`src/rtl/date_setter.sv`:
```
// date_setter: push-button date/time editor for six external counters.
// A session walks year, month, day, hour, minute and second in turn:
// each field is read from its counter, edited in a shadow register and
// written back with a one-cycle load strobe.
// Optional feature: define LEAP_YEAR_EN to give February 29 days in years
// whose two low bits are zero; without it February always has 28 days.
module date_setter (
    input  logic       clk,
    input  logic       clear,
    input  logic       btn_set,
    input  logic       btn_mode,
    input  logic       btn_inc,
    input  logic [5:0] databus,
    output logic [5:0] en,
    output logic [5:0] ld,
    output logic [5:0] data,
    output logic [2:0] field,
    output logic       editing
);

    typedef enum logic [1:0] {
        IDLE  = 2'd0,
        FETCH = 2'd1,
        EDIT  = 2'd2,
        WRITE = 2'd3
    } state_t;

    state_t     state;
    state_t     state_nxt;
    logic [2:0] field_nxt;
    logic [5:0] shadow;
    logic [5:0] shadow_nxt;
    logic [3:0] month_q;
    logic [3:0] month_nxt;

    // Button order in the vectors below: bit 0 set, bit 1 mode, bit 2 inc
    logic [2:0] btn_raw;
    logic [2:0] sync1;
    logic [2:0] sync2;
    logic [2:0] prev;
    logic [2:0] pulse;

    logic       set_p;
    logic       mode_p;
    logic       inc_p;

    logic [5:0] fmin;
    logic [5:0] fmax;
    logic [5:0] dmax;
    logic [5:0] feb_days;

    assign btn_raw = {btn_inc, btn_mode, btn_set};

    // Two-flop synchronizer followed by a rising-edge detector per button
    always_ff @(posedge clk) begin
        if (clear) begin
            sync1 <= 3'b000;
            sync2 <= 3'b000;
            prev  <= 3'b000;
        end else begin
            sync1 <= btn_raw;
            sync2 <= sync1;
            prev  <= sync2;
        end
    end

    assign pulse  = sync2 & ~prev;
    assign set_p  = pulse[0];
    assign mode_p = pulse[1];
    assign inc_p  = pulse[2];

`ifdef LEAP_YEAR_EN
    // Only the two low bits of the year matter for the leap rule
    logic [1:0] year_q;
    logic [1:0] year_nxt;

    // Stored year, captured when the year field is written
    always_ff @(posedge clk) begin
        if (clear)
            year_q <= 2'd0;
        else
            year_q <= year_nxt;
    end

    // Year write-back happens only in WRITE for field 0
    always_comb begin
        year_nxt = year_q;
        if (state == WRITE && field == 3'd0)
            year_nxt = shadow[1:0];
    end

    assign feb_days = (year_q == 2'd0) ? 6'd29 : 6'd28;
`else
    assign feb_days = 6'd28;
`endif

    // Legal range of the field currently being edited
    always_comb begin
        dmax = 6'd31;
        case (month_q)
            4'd4, 4'd6, 4'd9, 4'd11: dmax = 6'd30;
            4'd2:                    dmax = feb_days;
            default:                 dmax = 6'd31;
        endcase
        fmin = 6'd0;
        fmax = 6'd59;
        case (field)
            3'd1:    begin fmin = 6'd1; fmax = 6'd12; end
            3'd2:    begin fmin = 6'd1; fmax = dmax;  end
            3'd3:    begin fmin = 6'd0; fmax = 6'd23; end
            default: begin fmin = 6'd0; fmax = 6'd59; end
        endcase
    end

    // State, field index, shadow value and stored month registers
    always_ff @(posedge clk) begin
        if (clear) begin
            state   <= IDLE;
            field   <= 3'd0;
            shadow  <= 6'd0;
            month_q <= 4'd1;
        end else begin
            state   <= state_nxt;
            field   <= field_nxt;
            shadow  <= shadow_nxt;
            month_q <= month_nxt;
        end
    end

    // Next-state logic; set outranks mode, mode outranks inc in EDIT
    always_comb begin
        state_nxt  = state;
        field_nxt  = field;
        shadow_nxt = shadow;
        month_nxt  = month_q;
        case (state)
            IDLE: begin
                if (set_p) begin
                    state_nxt = FETCH;
                    field_nxt = 3'd0;
                end
            end
            FETCH: begin
                if (databus < fmin || databus > fmax)
                    shadow_nxt = fmin;
                else
                    shadow_nxt = databus;
                state_nxt = EDIT;
            end
            EDIT: begin
                if (set_p) begin
                    state_nxt = IDLE;
                    field_nxt = 3'd0;
                end else if (mode_p) begin
                    state_nxt = WRITE;
                end else if (inc_p) begin
                    if (shadow >= fmax)
                        shadow_nxt = fmin;
                    else
                        shadow_nxt = shadow + 6'd1;
                end
            end
            WRITE: begin
                if (field == 3'd1)
                    month_nxt = shadow[3:0];
                if (field == 3'd5) begin
                    state_nxt = IDLE;
                    field_nxt = 3'd0;
                end else begin
                    state_nxt = FETCH;
                    field_nxt = field + 3'd1;
                end
            end
            default: begin
                state_nxt = IDLE;
                field_nxt = 3'd0;
            end
        endcase
    end

    // Counter strobes decoded from the registered state and field index
    always_comb begin
        en      = 6'd0;
        ld      = 6'd0;
        data    = 6'd0;
        editing = (state != IDLE);
        if (state == FETCH)
            en = 6'b000001 << field;
        if (state == WRITE) begin
            ld   = 6'b000001 << field;
            data = shadow;
        end
    end

endmodule

```
`config.mk`:
```
export PLATFORM = asap7
export DESIGN_NAME = date_setter
export DESIGN_NICKNAME = d
export VERILOG_FILES = /design/src/rtl/date_setter.sv
export SDC_FILE = /design/constraint.sdc
export NUM_CORES = 1
export LEC_CHECK = 0
export BUFFER_PORTS_ARGS = -buffer_cell BUFx4_ASAP7_75t_R
export CAP_MARGIN = 10
export CELL_PAD_IN_SITES_DETAIL_PLACEMENT = 0
export CELL_PAD_IN_SITES_GLOBAL_PLACEMENT = 1
export CORE_AREA = 2 2 9.7 11.8
export CORNER = WC
export CTS_CLUSTER_SIZE = 30
export DETAILED_ROUTE_END_ITERATION = 16
export DIE_AREA = 0 0 11.7 13.8
export HOLD_SLACK_MARGIN = 2.0
export PLACE_DENSITY_LB_ADDON = 0.05
export REMOVE_ABC_BUFFERS = 1
export SLEW_MARGIN = 25
export SYNTH_ARGS = -nofsm -noshare
export SYNTH_HDL_FRONTEND = slang
export SYNTH_SLANG_ARGS = --single-unit
```
`constraint.sdc`:
```
# times in ps, capacitances in fF
create_clock -name clk -period 450 [get_ports clk]
set_input_delay 67.5 -clock clk [delete_from_list [all_inputs] [get_ports clk]]
set_output_delay 67.5 -clock clk [all_outputs]
set_load 2 [all_outputs]
```
Word level (Yosys, flattened, before mapping)

Index checks and enable logic that the tools add are counted.

Flip-flop bits (word level): 24
Input bits: 11
Output and inout port bits: 22
Word-level logic and storage cells: 65

Eq/ne operators: 18
Mux-type cells: 20
Shift-type cells: 1
Reductions and logical operators: 12
Add/sub/neg operators: 2
$lt $le $gt $ge: 3
Bitwise gates (word level): 2

Operators with widths:

| cell                                                                   | number |
|---|---|
| 6-bit 2-to-1 mux                                                       | 8 |
| 6-bit case mux with 3 select lines                                     | 1 |
| 6-bit case mux with 2 select lines                                     | 1 |
| 4-bit by 3-bit equality test with 1-bit output (second input constant) | 2 |
| 4-bit equality test (second input constant)                            | 2 |
| 2-bit != test (second input constant)                                  | 4 |
| 2-bit case mux with 4 select lines                                     | 1 |
| 6-bit by 1-bit adder with 6-bit output (second input constant)         | 1 |
| 3-bit by 2-bit equality test with 1-bit output (second input constant) | 2 |
| 6-bit greater-or-equal comparator                                      | 1 |
| 6-bit > comparator                                                     | 1 |
| 6-bit < comparator                                                     | 1 |
| 2-bit 2-to-1 mux                                                       | 3 |
| 3-bit 2-to-1 mux                                                       | 2 |
| 3-bit case mux with 2 select lines                                     | 1 |
| 2-bit AND reduction                                                    | 3 |
| 2-bit nonzero test                                                     | 3 |
| 1-bit by 3-bit << shifter with 6-bit output (first input constant)     | 1 |
| 2-bit equality test (second input constant)                            | 2 |
| 4-bit by 2-bit equality test with 1-bit output (second input constant) | 1 |
| 2-bit case mux with 2 select lines                                     | 1 |
| 4-bit AND reduction                                                    | 1 |
| 2-bit OR reduction                                                     | 2 |
| 4-bit OR reduction                                                     | 1 |
| other kinds (11)                                                       | 12 |

Longest topological paths before layout

Gate-level depths: netlist of the first run.

Depth after elaboration: 10
Gate-level depth with buffers: 9
Gate-level depth less buffers: 7

Worst setup path before layout of the first run

Ideal clock, no wire load.

Path type: register to register
Start point: reg field[1]
End point: reg shadow[5]
Path buffers: 2
Library setup time: 26.9 ps
Arrival: 466.3 ps
Setup slack: -43.2 ps
Clock period less this slack: 493.2 ps
Cell stages (with the launch flop): 9
Data required time: 423.1 ps
Path through: DFFHQNx1 -> BUFx6f -> OR3x2 -> XNOR2x1 -> OA211x2 -> AOI21x1 -> AND4x1 -> OA211x2 -> BUFx6f

Word-level cells in the longest chain between the ends: 8
Elaborated cells on any way between the ends: 16
Those cells by class: order compare (3); eq/ne (3); mux (8); reduce/logical (2)

Ends and longest elaborated chain:

| element                                                                                                                 | RTL line | text |
|---|---|---|
| start, declared                                                                                                         | 17       | `output logic [2:0] field,` |
| start signal, assigned                                                                                                  | 124      | `field <= field_nxt;` |
| 3-bit by 2-bit equality test with 1-bit output / 3-bit by 1-bit equality test with 1-bit output (equally long branches) | 107      | `case (field)` |
| 6-bit case mux with 3 select lines                                                                                      | 107      |  |
| 6-bit greater-or-equal comparator                                                                                       | 157      | `if (shadow >= fmax)` |
| 6-bit 2-to-1 mux                                                                                                        | 157      |  |
| 6-bit 2-to-1 mux                                                                                                        | 156      | `end else if (inc_p) begin` |
| 6-bit 2-to-1 mux                                                                                                        | 154      | `end else if (mode_p) begin` |
| 6-bit 2-to-1 mux                                                                                                        | 151      | `if (set_p) begin` |
| 6-bit case mux with 2 select lines (*)                                                                                  | 136      | `case (state)` |
| end signal, assigned                                                                                                    | 125      | `shadow <= shadow_nxt;` |
| end, declared                                                                                                           | 31       | `logic [5:0] shadow;` |

Every way passes the cells marked *; elsewhere a longest branch is shown, timed or not. The select of a mux whose other input is x is not followed.
A chain may end at the register's enable or synchronous reset.

Worst setup path after layout of the first run

Start point: reg field[2]
End point: reg shadow[2]

The elaborated chain is that of the path after synthesis.

==> reports/metrics.csv, run 1 <==
stage,metric,value,unit
timing,Setup WS post-layout,-25.2,ps
clock_tree,TritonCTS Sinks,24,
clock_tree,level count of the clock H-tree,1,
yosys,"Cell Area, Synth",25.0,um^2
timing,Pins Over Slew Limit,0,
clock_tree,CTS tree,built,
clock_tree,CTS root buf,BUFx2,
critical_path,CP Cell Sequence,INVx3 -> BUFx6f -> OR3x2 -> XNOR2x1 -> OA211x2 -> AOI21x1 -> AND5x1 -> OA31x2,
status,status,"finished, violations left",
layout,share of cells above drive strength 1,54.8,%
global_routing,GRT overflow,0,
power,worst vdd ir,922,uV
power,pwr/cell area,2590,nW/um^2
yosys,asr flop ratio synth,0,%
critical_path,CP peak stage delay,105,ps
yosys,Ys Warns,1,
timing,Highest Clock Rate,2100,MHz
floorplanning,Die Ht,13.8,um
timing,RSZ-0062 raised after global routing,true,
global_routing,largest net degree at the start of global routing,15,
critical_path,WP data arrival,535,ps
critical_path,CP endpoint kind,register,
critical_path,crit-path max FO,6,
critical_path,CP Buf/Inv Count,2,
floorplanning,io pins,33,
layout,final core utilization,47.6,%
route,DRT Pass-1 Iters,4,
clock_tree,worst skew pair latency,79,ps
yosys,Yosys cell types,32,
timing,Slew HR,69.0,%
critical_path,Critical Path RT,510,ps
yosys,"Seq/Total Area, Yosys",28.0,%
timing,Fin. Hold Viols,0,
route,drt via density,6.19,
hold_path,HP Class,in -> reg,
status,failing checks,setup timing,
critical_path,slowest stage cell on the critical path,DFFHQNx1,
global_routing,vias in the first global route,2058,
layout,most frequent cells in the layout,"BUFx2, BUFx4, DFFHQNx1",
layout,"Area growth, synth to finish",37.3,%
yosys,Post-Synthesis Cells,209,
clock_tree,Worst-path clk slew,75,ps
timing,Slew @ Worst Pin,99.4,ps
yosys,#FFs+latches synth,24,
yosys,Avg Inst Size Synth,0.119,um^2
layout,"most common cell after layout, fill and taps aside",BUFx2,
route,DRC violation total after the first TritonRoute iteration,62,
layout,ant diodes,0,
layout,layout net count,291,
route,WL per Instance,1.91,um
timing,final setup vio count,14,
critical_path,Worst R2R Setup Slack,-25,ps
power,cell leakage power,0.580,uW
global_routing,gr usage total,5.00,%
floorplanning,row count,35,
place,dpl hpwl,532,um
critical_path,Worst path top cell family by delay,compound AO/OA/AOI/OAI gates,
route,final wirelength,668,um
place,port buffer count,32,
timing,final period utilization,106,%
floorplanning,die area,161,um^2
timing,Clock Skews,7.41,ps
critical_path,type of element launching the critical path,register,
global_routing,global-route wire length before repair,1.04,mm
floorplanning,Die Wd,11.7,um
route,via count,2162,
clock_tree,clock buffer depth,2,
critical_path,crit path kind,reg -> reg,
place,Place WS,-20.6,ps
place,global placer's final weighted congestion,0.556,
clock_tree,cts bufs inserted,3,
yosys,top_reg_cell synth,DFFHQNx1,
floorplanning,Starting Density,34.7,%
route,DRC,0,
floorplanning,core area,72.0,um^2
timing,crit path time final,475,ps
route,Detail Route Antenna Nets,0,
run,# Max-Cap Violations,0,
-- worst reg2reg max path, stage delays in order, from the launching register on --
cell and delay (ps):
DFFHQNx1 105, INVx3 21, BUFx6f 28, OR3x2 61, XNOR2x1 34, OA211x2 55, AOI21x1 38, AND5x1 71
OA31x2 44
-- through the flow --
stage | TNS (ps) | hold WS, ps | std cells | area, um^2 | total power (uW)
2_1_floorplan | -477 | 60.3 | 193 | 23.5 | 61.0
3_3_place_gp | -48.4 | 72.1 | 328 | 31.4 | 66.2
3_5_place_dp | -94.5 | 72.0 | 328 | 31.4 | 66.3
4_1_cts | -221 | 12.5 | 345 | 33.5 | 88.4
5_1_grt | -345 | 9.09 | 349 | 34.3 | 90.7
6_report | -165 | 12.0 | 349 | 34.3 | 88.7
-- cells in the mapped netlist (2+ instances only) --
| cell | instances | area, um^2 |
|---|---|---|
| AOI211x1 | 4 | 0.700 |
| DFFHQNx1 | 24 | 7.00 |
| AO21x1 | 6 | 0.525 |
| BUFx2 | 12 | 0.875 |
| NAND2x1 | 13 | 1.14 |
| AO32x1 | 2 | 0.233 |
| OA21x2 | 14 | 1.43 |
| AND5x1 | 4 | 0.467 |
| NOR2x1 | 20 | 1.75 |
| AND4x1 | 8 | 0.816 |
| INVx1 | 21 | 0.919 |
| OA211x2 | 11 | 1.28 |
| AOI21x1 | 4 | 0.467 |
| OR3x1 | 14 | 1.22 |
| AO211x2 | 2 | 0.467 |
| OA31x2 | 3 | 0.656 |
| INVx3 | 2 | 0.146 |
| OAI21x1 | 2 | 0.233 |
| OR2x2 | 5 | 0.437 |
| AND3x1 | 6 | 0.525 |
| BUFx6f | 3 | 0.437 |
| OA22x2 | 3 | 0.437 |
| OR4x1 | 2 | 0.204 |
| OR3x2 | 2 | 0.204 |
| XNOR2x2 | 2 | 0.321 |
| AND2x2 | 14 | 1.22 |
-- kinds of logic (layout without fill, tap and decap cells) --
group                  after synthesis  in the layout  share of synthesized area [%]
AND/OR/NAND/NOR                     89             89                           32.5
AO/OA/AOI/OAI                       53             53                           26.9
buffers and inverters               39            109                           9.99
flip-flops                          24             24                           28.0
XOR/XNOR                             4              4                           2.63
-- metal layers --
metal  up-vias  share of wire, %  global-route usage, %  wire, um
M3          97                54                   11.3       362
M6           0                 0                      0         0
M4          28               7.0                   1.91        47
M1         865                 -                      -         -
M5           0               3.7                   1.54        25
M2        1172                35                   9.23       232
M7           -                 0                      0         0
-- layout make-up --
| type | instances | area (um^2) |
|---|---|---|
| Multi-Input combinational cell | 146 | 15.9 |
| Clock buffer | 3 | 0.219 |
| Inverter | 23 | 1.08 |
| Tap cell | 70 | 2.04 |
| Sequential cell | 24 | 7.00 |
| Fill cell | 390 | 37.7 |
| Clock inverter | 1 | 0.0729 |
| Timing Repair Buffer | 82 | 7.93 |
-- repair_timing --
action | 4_1_cts | 5_1_grt
gates resized for setup | 26 | 19
setup endpoints to repair | 16 | 16
setup buffers | 13 | 4
hold buffers | 0 | 0
pin swaps | 15 | 14
-- final timing paths --
kind | startpoint | depth (start not counted) | endpoint
min | clear | 2 | sync2[0]
max | field[2] | 8 | shadow[2]
max reg2reg | field[2] | 8 | shadow[2]
min reg2reg | sync1[2] | 1 | sync2[2]
-- state kept, by name (all words and copies together) (netlist names) --
name     cells
field        3
month_q      4
prev         3
shadow       6
state        2
sync1        3
sync2        3
-- power breakdown --
part / switching [uW] / total (uW) / leakage, uW / internal, uW
combinational: 6.07 / 12.9 / 0.512 / 6.30
sequential: 1.07 / 51.9 / 0.0633 / 50.8
clock: 17.6 / 23.9 / 0.00389 / 6.28
No activity file was read; power rests on OpenSTA's default activity.
==> inputs of run 2 (changes only) <==
Settings changed: RECOVER_POWER from default to 25.
Clock period 450 ps to 380 ps, I/O delays scaled along.
==> run 2 against run 1 <==
The run still ends with setup timing unresolved. Non-clock buffer count rose by 23. Fmax up 1.7%. Cell count grew 6.6%. Routed wire length increased by 5.2%. First-iteration DRC count decreased by 23%. Sequential power increased by 18%. Sequential share of layout area fell by 1.5 points.
==> reports/metrics.csv, run 2 (synthesized netlist as in run 1, its figures left out) <==
stage,metric,value,unit,change
layout,Fillers,406,,+4.1%
clock_tree,worst skew pair latency,79,ps,about the same
clock_tree,TritonCTS Sinks,24,,unchanged
layout,ant diodes,0,,unchanged
floorplanning,io pins,33,,unchanged
route,DRC,0,,unchanged
timing,Setup WS post-layout,-87.0,ps,-61.9 ps
layout,most frequent cells in the layout,"BUFx2, BUFx6f, DFFHQNx1",,
critical_path,crit path kind,reg -> reg,,
global_routing,global-route wire length before repair,1.08,mm,+4.5%
floorplanning,Die Ht,13.8,um,unchanged
critical_path,crit-path max FO,6,,unchanged
clock_tree,cts bufs inserted,3,,unchanged
route,via count,2299,,+6.3%
power,Sw Ratio,27.4,%,-0.48 points
route,DRC violation total after the first TritonRoute iteration,48,,-23%
timing,WHS,3.26,ps,-8.73 ps
floorplanning,row count,35,,unchanged
clock_tree,clock buffer depth,2,,unchanged
power,Psw,29.3,uW,+18%
route,Detail Route Antenna Nets,0,,unchanged
critical_path,WP data arrival,526,ps,-9 ps
timing,Slew HR,74.1,%,+5.2 points
floorplanning,core area,72.0,um^2,unchanged
place,port buffer count,32,,unchanged
timing,final setup vio count,28,,+14
layout,share of cells above drive strength 1,58.3,%,+3.4 points
power,Pint,76.7,uW,+21%
timing,RSZ-0062 raised after global routing,true,,
floorplanning,Die Wd,11.7,um,unchanged
critical_path,slowest stage cell on the critical path,DFFHQNx1,,
floorplanning,Starting Density,34.7,%,unchanged
place,global placer's final weighted congestion,0.569,,+2.3%
timing,Fin. Hold Viols,0,,unchanged
layout,register area,7.00,um^2,unchanged
power,register share of total power,57.2,%,-1.3 points
power,worst vdd ir,1010,uV,+9.5%
route,WL per Instance,1.89,um,-1.3%
power,logic gate share of total power,16.9,%,+2.4 points
critical_path,CP peak stage delay,97,ps,-8 ps
layout,layout net count,314,,+7.9%
route,final wirelength,703,um,+5.2%
timing,Slew @ Worst Pin,82.8,ps,-16.6 ps
route,DRT Pass-1 Iters,2,,-2
timing,Highest Clock Rate,2140,MHz,+1.7%
timing,total negative slack,-1360,ps,-1195 ps
clock_tree,CTS tree,built,,
global_routing,gr usage total,5.17,%,+0.17 points
layout,Largest regs,"shadow: 6 flops, month_q: 4 flops",,
status,failing checks,setup timing,,
clock_tree,CTS root buf,BUFx2,,
run,# Max-Cap Violations,0,,unchanged
power,cell leakage power,0.675,uW,+16%
clock_tree,level count of the clock H-tree,1,,unchanged
power,pwr/cell area,2880,nW/um^2,+11%
critical_path,type of element launching the critical path,register,,
timing,crit path time final,467,ps,-8.13 ps
layout,"Area growth, synth to finish",48.5,%,
layout,multi-input logic area,16.0,um^2,+0.64%
global_routing,largest net degree at the start of global routing,15,,unchanged
timing,Clock Skews,8.00,ps,+0.587 ps
global_routing,vias in the first global route,2206,,+7.2%
timing,final period utilization,123,%,+17 points
critical_path,Critical Path RT,439,ps,-71 ps
floorplanning,die area,161,um^2,unchanged
layout,max reg flops,6,,unchanged
place,dpl hpwl,558,um,+4.8%
hold_path,HP Class,in -> reg,,
critical_path,CP Cell Sequence,BUFx3 -> OR3x2 -> XNOR2x1 -> OA211x2 -> AOI21x1 -> AND5x1 -> OA31x2,,
place,Place WS,-92.9,ps,-72.3 ps
power,Clk pwr share,25.9,%,-1.1 points
layout,Biggest register,shadow,,
layout,"most common cell after layout, fill and taps aside",BUFx2,,
power,Pwr Total,107,uW,+20%
timing,Pins Over Slew Limit,0,,unchanged
global_routing,GRT overflow,0,,unchanged
clock_tree,hold buffers post-CTS,0,,unchanged
status,status,"finished, violations left",,
critical_path,CP endpoint kind,register,,
clock_tree,Worst-path clk slew,73,ps,about the same
route,drt via density,6.18,,-0.24%
[run 2: cell types whose count changed in the layout (fill, tap and decap cells not counted), moves of 2 or more]
cell,previous run,this run
BUFx2,31,45
AND2x4,1,3
BUFx4f,1,3
BUFx4,26,17
BUFx6f,13,29
AND2x2,13,11
[run 2: power by group through the flow]
stage	logic, uW	registers, uW	clock network (uW)
3_3_place_gp	16.4	63.4	0
2_1_floorplan	8.38	63.8	0
6_report	18.0	61.0	27.6
3_5_place_dp	16.4	63.4	0
4_1_cts	17.7	61.0	27.9
5_1_grt	18.9	61.1	29.1
[run 2: what timing repair did]
item                                   CTS  global route
setup endpoints to repair               32            32
resized for setup                       66            21
endpoints found under the hold margin    0             0
gates cloned                             0             0
setup buffers                           15             9
pin swaps                               20            13
[run 2: stage by stage]
stage | cell area [um^2] | util (%) | cells
2_1_floorplan | 23.5 | - | 193
3_3_place_gp | 32.6 | 45.4 | 346
3_5_place_dp | 32.6 | 45.4 | 346
4_1_cts | 35.9 | 49.9 | 365
5_1_grt | 37.1 | 51.5 | 372
6_report | 37.1 | 51.5 | 372
[run 2: routing by layer]
layer	up-vias	global-route usage [%]	part of all wire (%)	wire [um]
M1	911	-	-	-
M2	1269	9.61	35	248
M3	88	11.9	55	386
M4	31	1.83	6.1	43
M5	0	1.46	3.4	24
M6	0	0	0	0
M7	-	0	0	0
[run 2: worst paths after layout]
kind         cells past startpoint   endpoint  slack (ps)      from
max                              7  shadow[2]         -87  field[0]
min                              2    prev[1]           3     clear
max reg2reg                      7  shadow[2]         -87  field[0]
min reg2reg                      1   sync2[2]          71  sync1[2]
[run 2: critical path, delay by kind of cell, from the launching register on]
kind	cells	cell delay, ps
compound gates	3	142
xor+xnor	1	33
buf+inv	1	42
flops	1	97
simple gates	2	133
[run 2: cell type report]
class / instances / area share (%)
tap: 70 / 5.51
sequential: 24 / 18.9
inverter: 23 / 2.99
clock inverter: 1 / 0.197
multi-input combinational: 146 / 43.3
timing repair buffer: 105 / 28.6
clock buffer: 3 / 0.590
==> inputs of run 3 (changes only) <==
Settings changed: CELL_PAD_IN_SITES_DETAIL_PLACEMENT 0 to default, CELL_PAD_IN_SITES_GLOBAL_PLACEMENT 1 to default, SLEW_MARGIN 25 to 20.
Clock period 380 ps to 460 ps, I/O delays scaled along.
==> run 3 against run 2 <==
The flow still finishes with violations (setup timing). Setup slack better by 75 ps. Clock power fell by 20%. Core utilization is 4.9 points lower. Register-to-register slack better by 75 ps.
==> reports/metrics.csv, run 3 (synthesized netlist as in run 1, its figures left out) <==
stage,metric,value,unit,change
status,status,"finished, violations left",,
status,failing checks,setup timing,,
global_routing,vias in the first global route,2048,,-7.2%
global_routing,grt peak-use layer,M3,,
critical_path,CP Cell Sequence,BUFx6f -> BUFx6f -> OR3x2 -> XNOR2x1 -> OA211x2 -> AOI21x1 -> AND5x1 -> OA31x2,,
layout,share of cells above drive strength 1,53.7,%,-4.6 points
route,final wirelength,662,um,-5.8%
critical_path,Worst R2R Setup Slack,-12,ps,+75 ps
place,Place WS,-4.00,ps,+88.9 ps
layout,max reg flops,6,,unchanged
timing,Setup WS post-layout,-12.2,ps,+74.9 ps
global_routing,gr usage total,5.01,%,-0.16 points
layout,final core utilization,46.6,%,-4.9 points
route,DRC violation total after the first TritonRoute iteration,17,,-65%
floorplanning,core area,72.0,um^2,unchanged
clock_tree,CTS root buf,BUFx2,,
layout,Largest regs,"shadow: 6 flops, month_q: 4 flops",,
global_routing,M2 global-route usage,9.73,%,+0.11 points
clock_tree,clock buffer depth,2,,unchanged
route,via count,2105,,-8.4%
timing,Clock Skews,9.29,ps,+1.29 ps
timing,WHS,16.7,ps,+13.5 ps
clock_tree,TritonCTS Sinks,24,,unchanged
timing,Pins Over Slew Limit,0,,unchanged
clock_tree,cts bufs inserted,3,,unchanged
critical_path,crit path kind,reg -> reg,,
layout,ant diodes,0,,unchanged
clock_tree,level count of the clock H-tree,1,,unchanged
timing,crit path time final,472,ps,+5.15 ps
critical_path,CP most frequent cell,BUFx6f,,
floorplanning,Starting Density,34.7,%,unchanged
critical_path,CP endpoint kind,register,,
clock_tree,hold buffers post-CTS,0,,unchanged
critical_path,WP data arrival,533,ps,+7 ps
route,drt via density,6.19,,+0.18%
layout,most frequent cells in the layout,"BUFx2, BUFx4, DFFHQNx1",,
timing,final setup vio count,8,,-71%
place,global placer's final weighted congestion,0.559,,-1.8%
critical_path,slowest stage cell on the critical path,DFFHQNx1,,
timing,Fin. Hold Viols,0,,unchanged
run,# Max-Cap Violations,0,,unchanged
layout,register area,7.01,um^2,+0.21%
route,DRT Pass-1 Iters,2,,unchanged
critical_path,crit-path max FO,7,,+1
global_routing,largest net degree at the start of global routing,17,,+2
timing,RSZ-0062 raised after global routing,true,,
route,WL per Instance,1.95,um,+3.0%
place,port buffer count,32,,unchanged
timing,final period utilization,103,%,-20 points
timing,Slew @ Worst Pin,171,ps,+88.6 ps
clock_tree,Worst-path clk slew,73,ps,about the same
place,Placed Area,30.9,um^2,-5.5%
floorplanning,io pins,33,,unchanged
power,worst vdd ir,795,uV,-21%
timing,Slew HR,46.5,%,-28 points
layout,"most common cell after layout, fill and taps aside",BUFx2,,
place,dpl hpwl,530,um,-5.0%
critical_path,type of element launching the critical path,register,,
floorplanning,row count,35,,unchanged
hold_path,HP Class,in -> reg,,
layout,layout net count,282,,-10%
critical_path,Critical Path RT,521,ps,+82 ps
layout,Fillers,405,,-0.25%
global_routing,M4 GRT Util,2.13,%,+0.30 points
floorplanning,die area,161,um^2,unchanged
global_routing,global-route wire length before repair,1.04,mm,-4.0%
power,pwr/cell area,2560,nW/um^2,-11%
critical_path,CP peak stage delay,101,ps,+3 ps
timing,Highest Clock Rate,2120,MHz,-1.1%
critical_path,Worst path top cell family by delay,compound AO/OA/AOI/OAI gates,,
floorplanning,Die Ht,13.8,um,unchanged
clock_tree,worst skew pair latency,77,ps,about the same
layout,final instance area,33.5,um^2,-9.6%
floorplanning,Die Wd,11.7,um,unchanged
layout,"Area growth, synth to finish",34.3,%,
route,Detail Route Antenna Nets,0,,unchanged
global_routing,GRT overflow,0,,unchanged
route,DRC,0,,unchanged
layout,Biggest register,shadow,,
critical_path,CP Buf/Inv Count,2,,+1
power,cell leakage power,0.547,uW,-19%
global_routing,M3 Use GR,11.1,%,-0.77 points
layout,multi-input logic area,16.1,um^2,+0.18%
clock_tree,CTS tree,built,,
==> run 3: cell types whose count changed in the layout (fill, tap and decap cells not counted), moves of 7 or more <==
| cell | before | now |
|---|---|---|
| BUFx2 | 45 | 30 |
| BUFx4 | 17 | 27 |
| BUFx6f | 29 | 9 |
| BUFx3 | 14 | 7 |
==> run 3: timing repair <==
item                                   4_1_cts  5_1_grt
pin swaps                                   13        1
setup endpoints to repair                   12       18
endpoints found under the hold margin        0        0
gates resized for setup                     29       10
setup buffers                               14        4
==> run 3: path summary, 6_finish.rpt <==
| kind | from | end | depth (start not counted) |
|---|---|---|---|
| worst max-delay path | field[1] | shadow[3] | 8 |
| worst min-delay path | clear | sync2[2] | 2 |
| worst max register to register | field[1] | shadow[3] | 8 |
| worst min register to register | sync1[2] | sync2[2] | 1 |
==> run 3: through the flow <==
stage,power (uW),std cells,setup TNS [ps]
2_1_floorplan,59.7,193,-417
3_3_place_gp,64.9,319,-2.70
3_5_place_dp,64.9,319,-7.11
4_1_cts,86.3,336,-35.2
5_1_grt,88.9,340,-205
6_report,85.7,340,-54.5
==> run 3: final cells by class <==
| cell class | instances | share of cell area (%) |
|---|---|---|
| well taps | 70 | 6.09 |
| flip-flops and latches | 24 | 20.9 |
| clock buffers | 3 | 0.652 |
| multi-input cells | 146 | 47.9 |
| clock inverters | 1 | 0.217 |
| repair buffers | 73 | 20.9 |
| inverters | 23 | 3.35 |
==> run 3: routing by layer <==
| metal | wire [um] | vias up |
|---|---|---|
| M7 | 0 | - |
| M4 | 48 | 21 |
| M1 | - | 846 |
| M6 | 0 | 0 |
| M3 | 350 | 78 |
| M2 | 242 | 1158 |
| M5 | 20 | 2 |
==> run 3: power breakdown <==
group	internal (uW)	switching [uW]	leakage (uW)
Sequential	49.6	1.03	0.0638
Combinational	6.28	6.02	0.479
Clock	6.11	16.1	0.00389
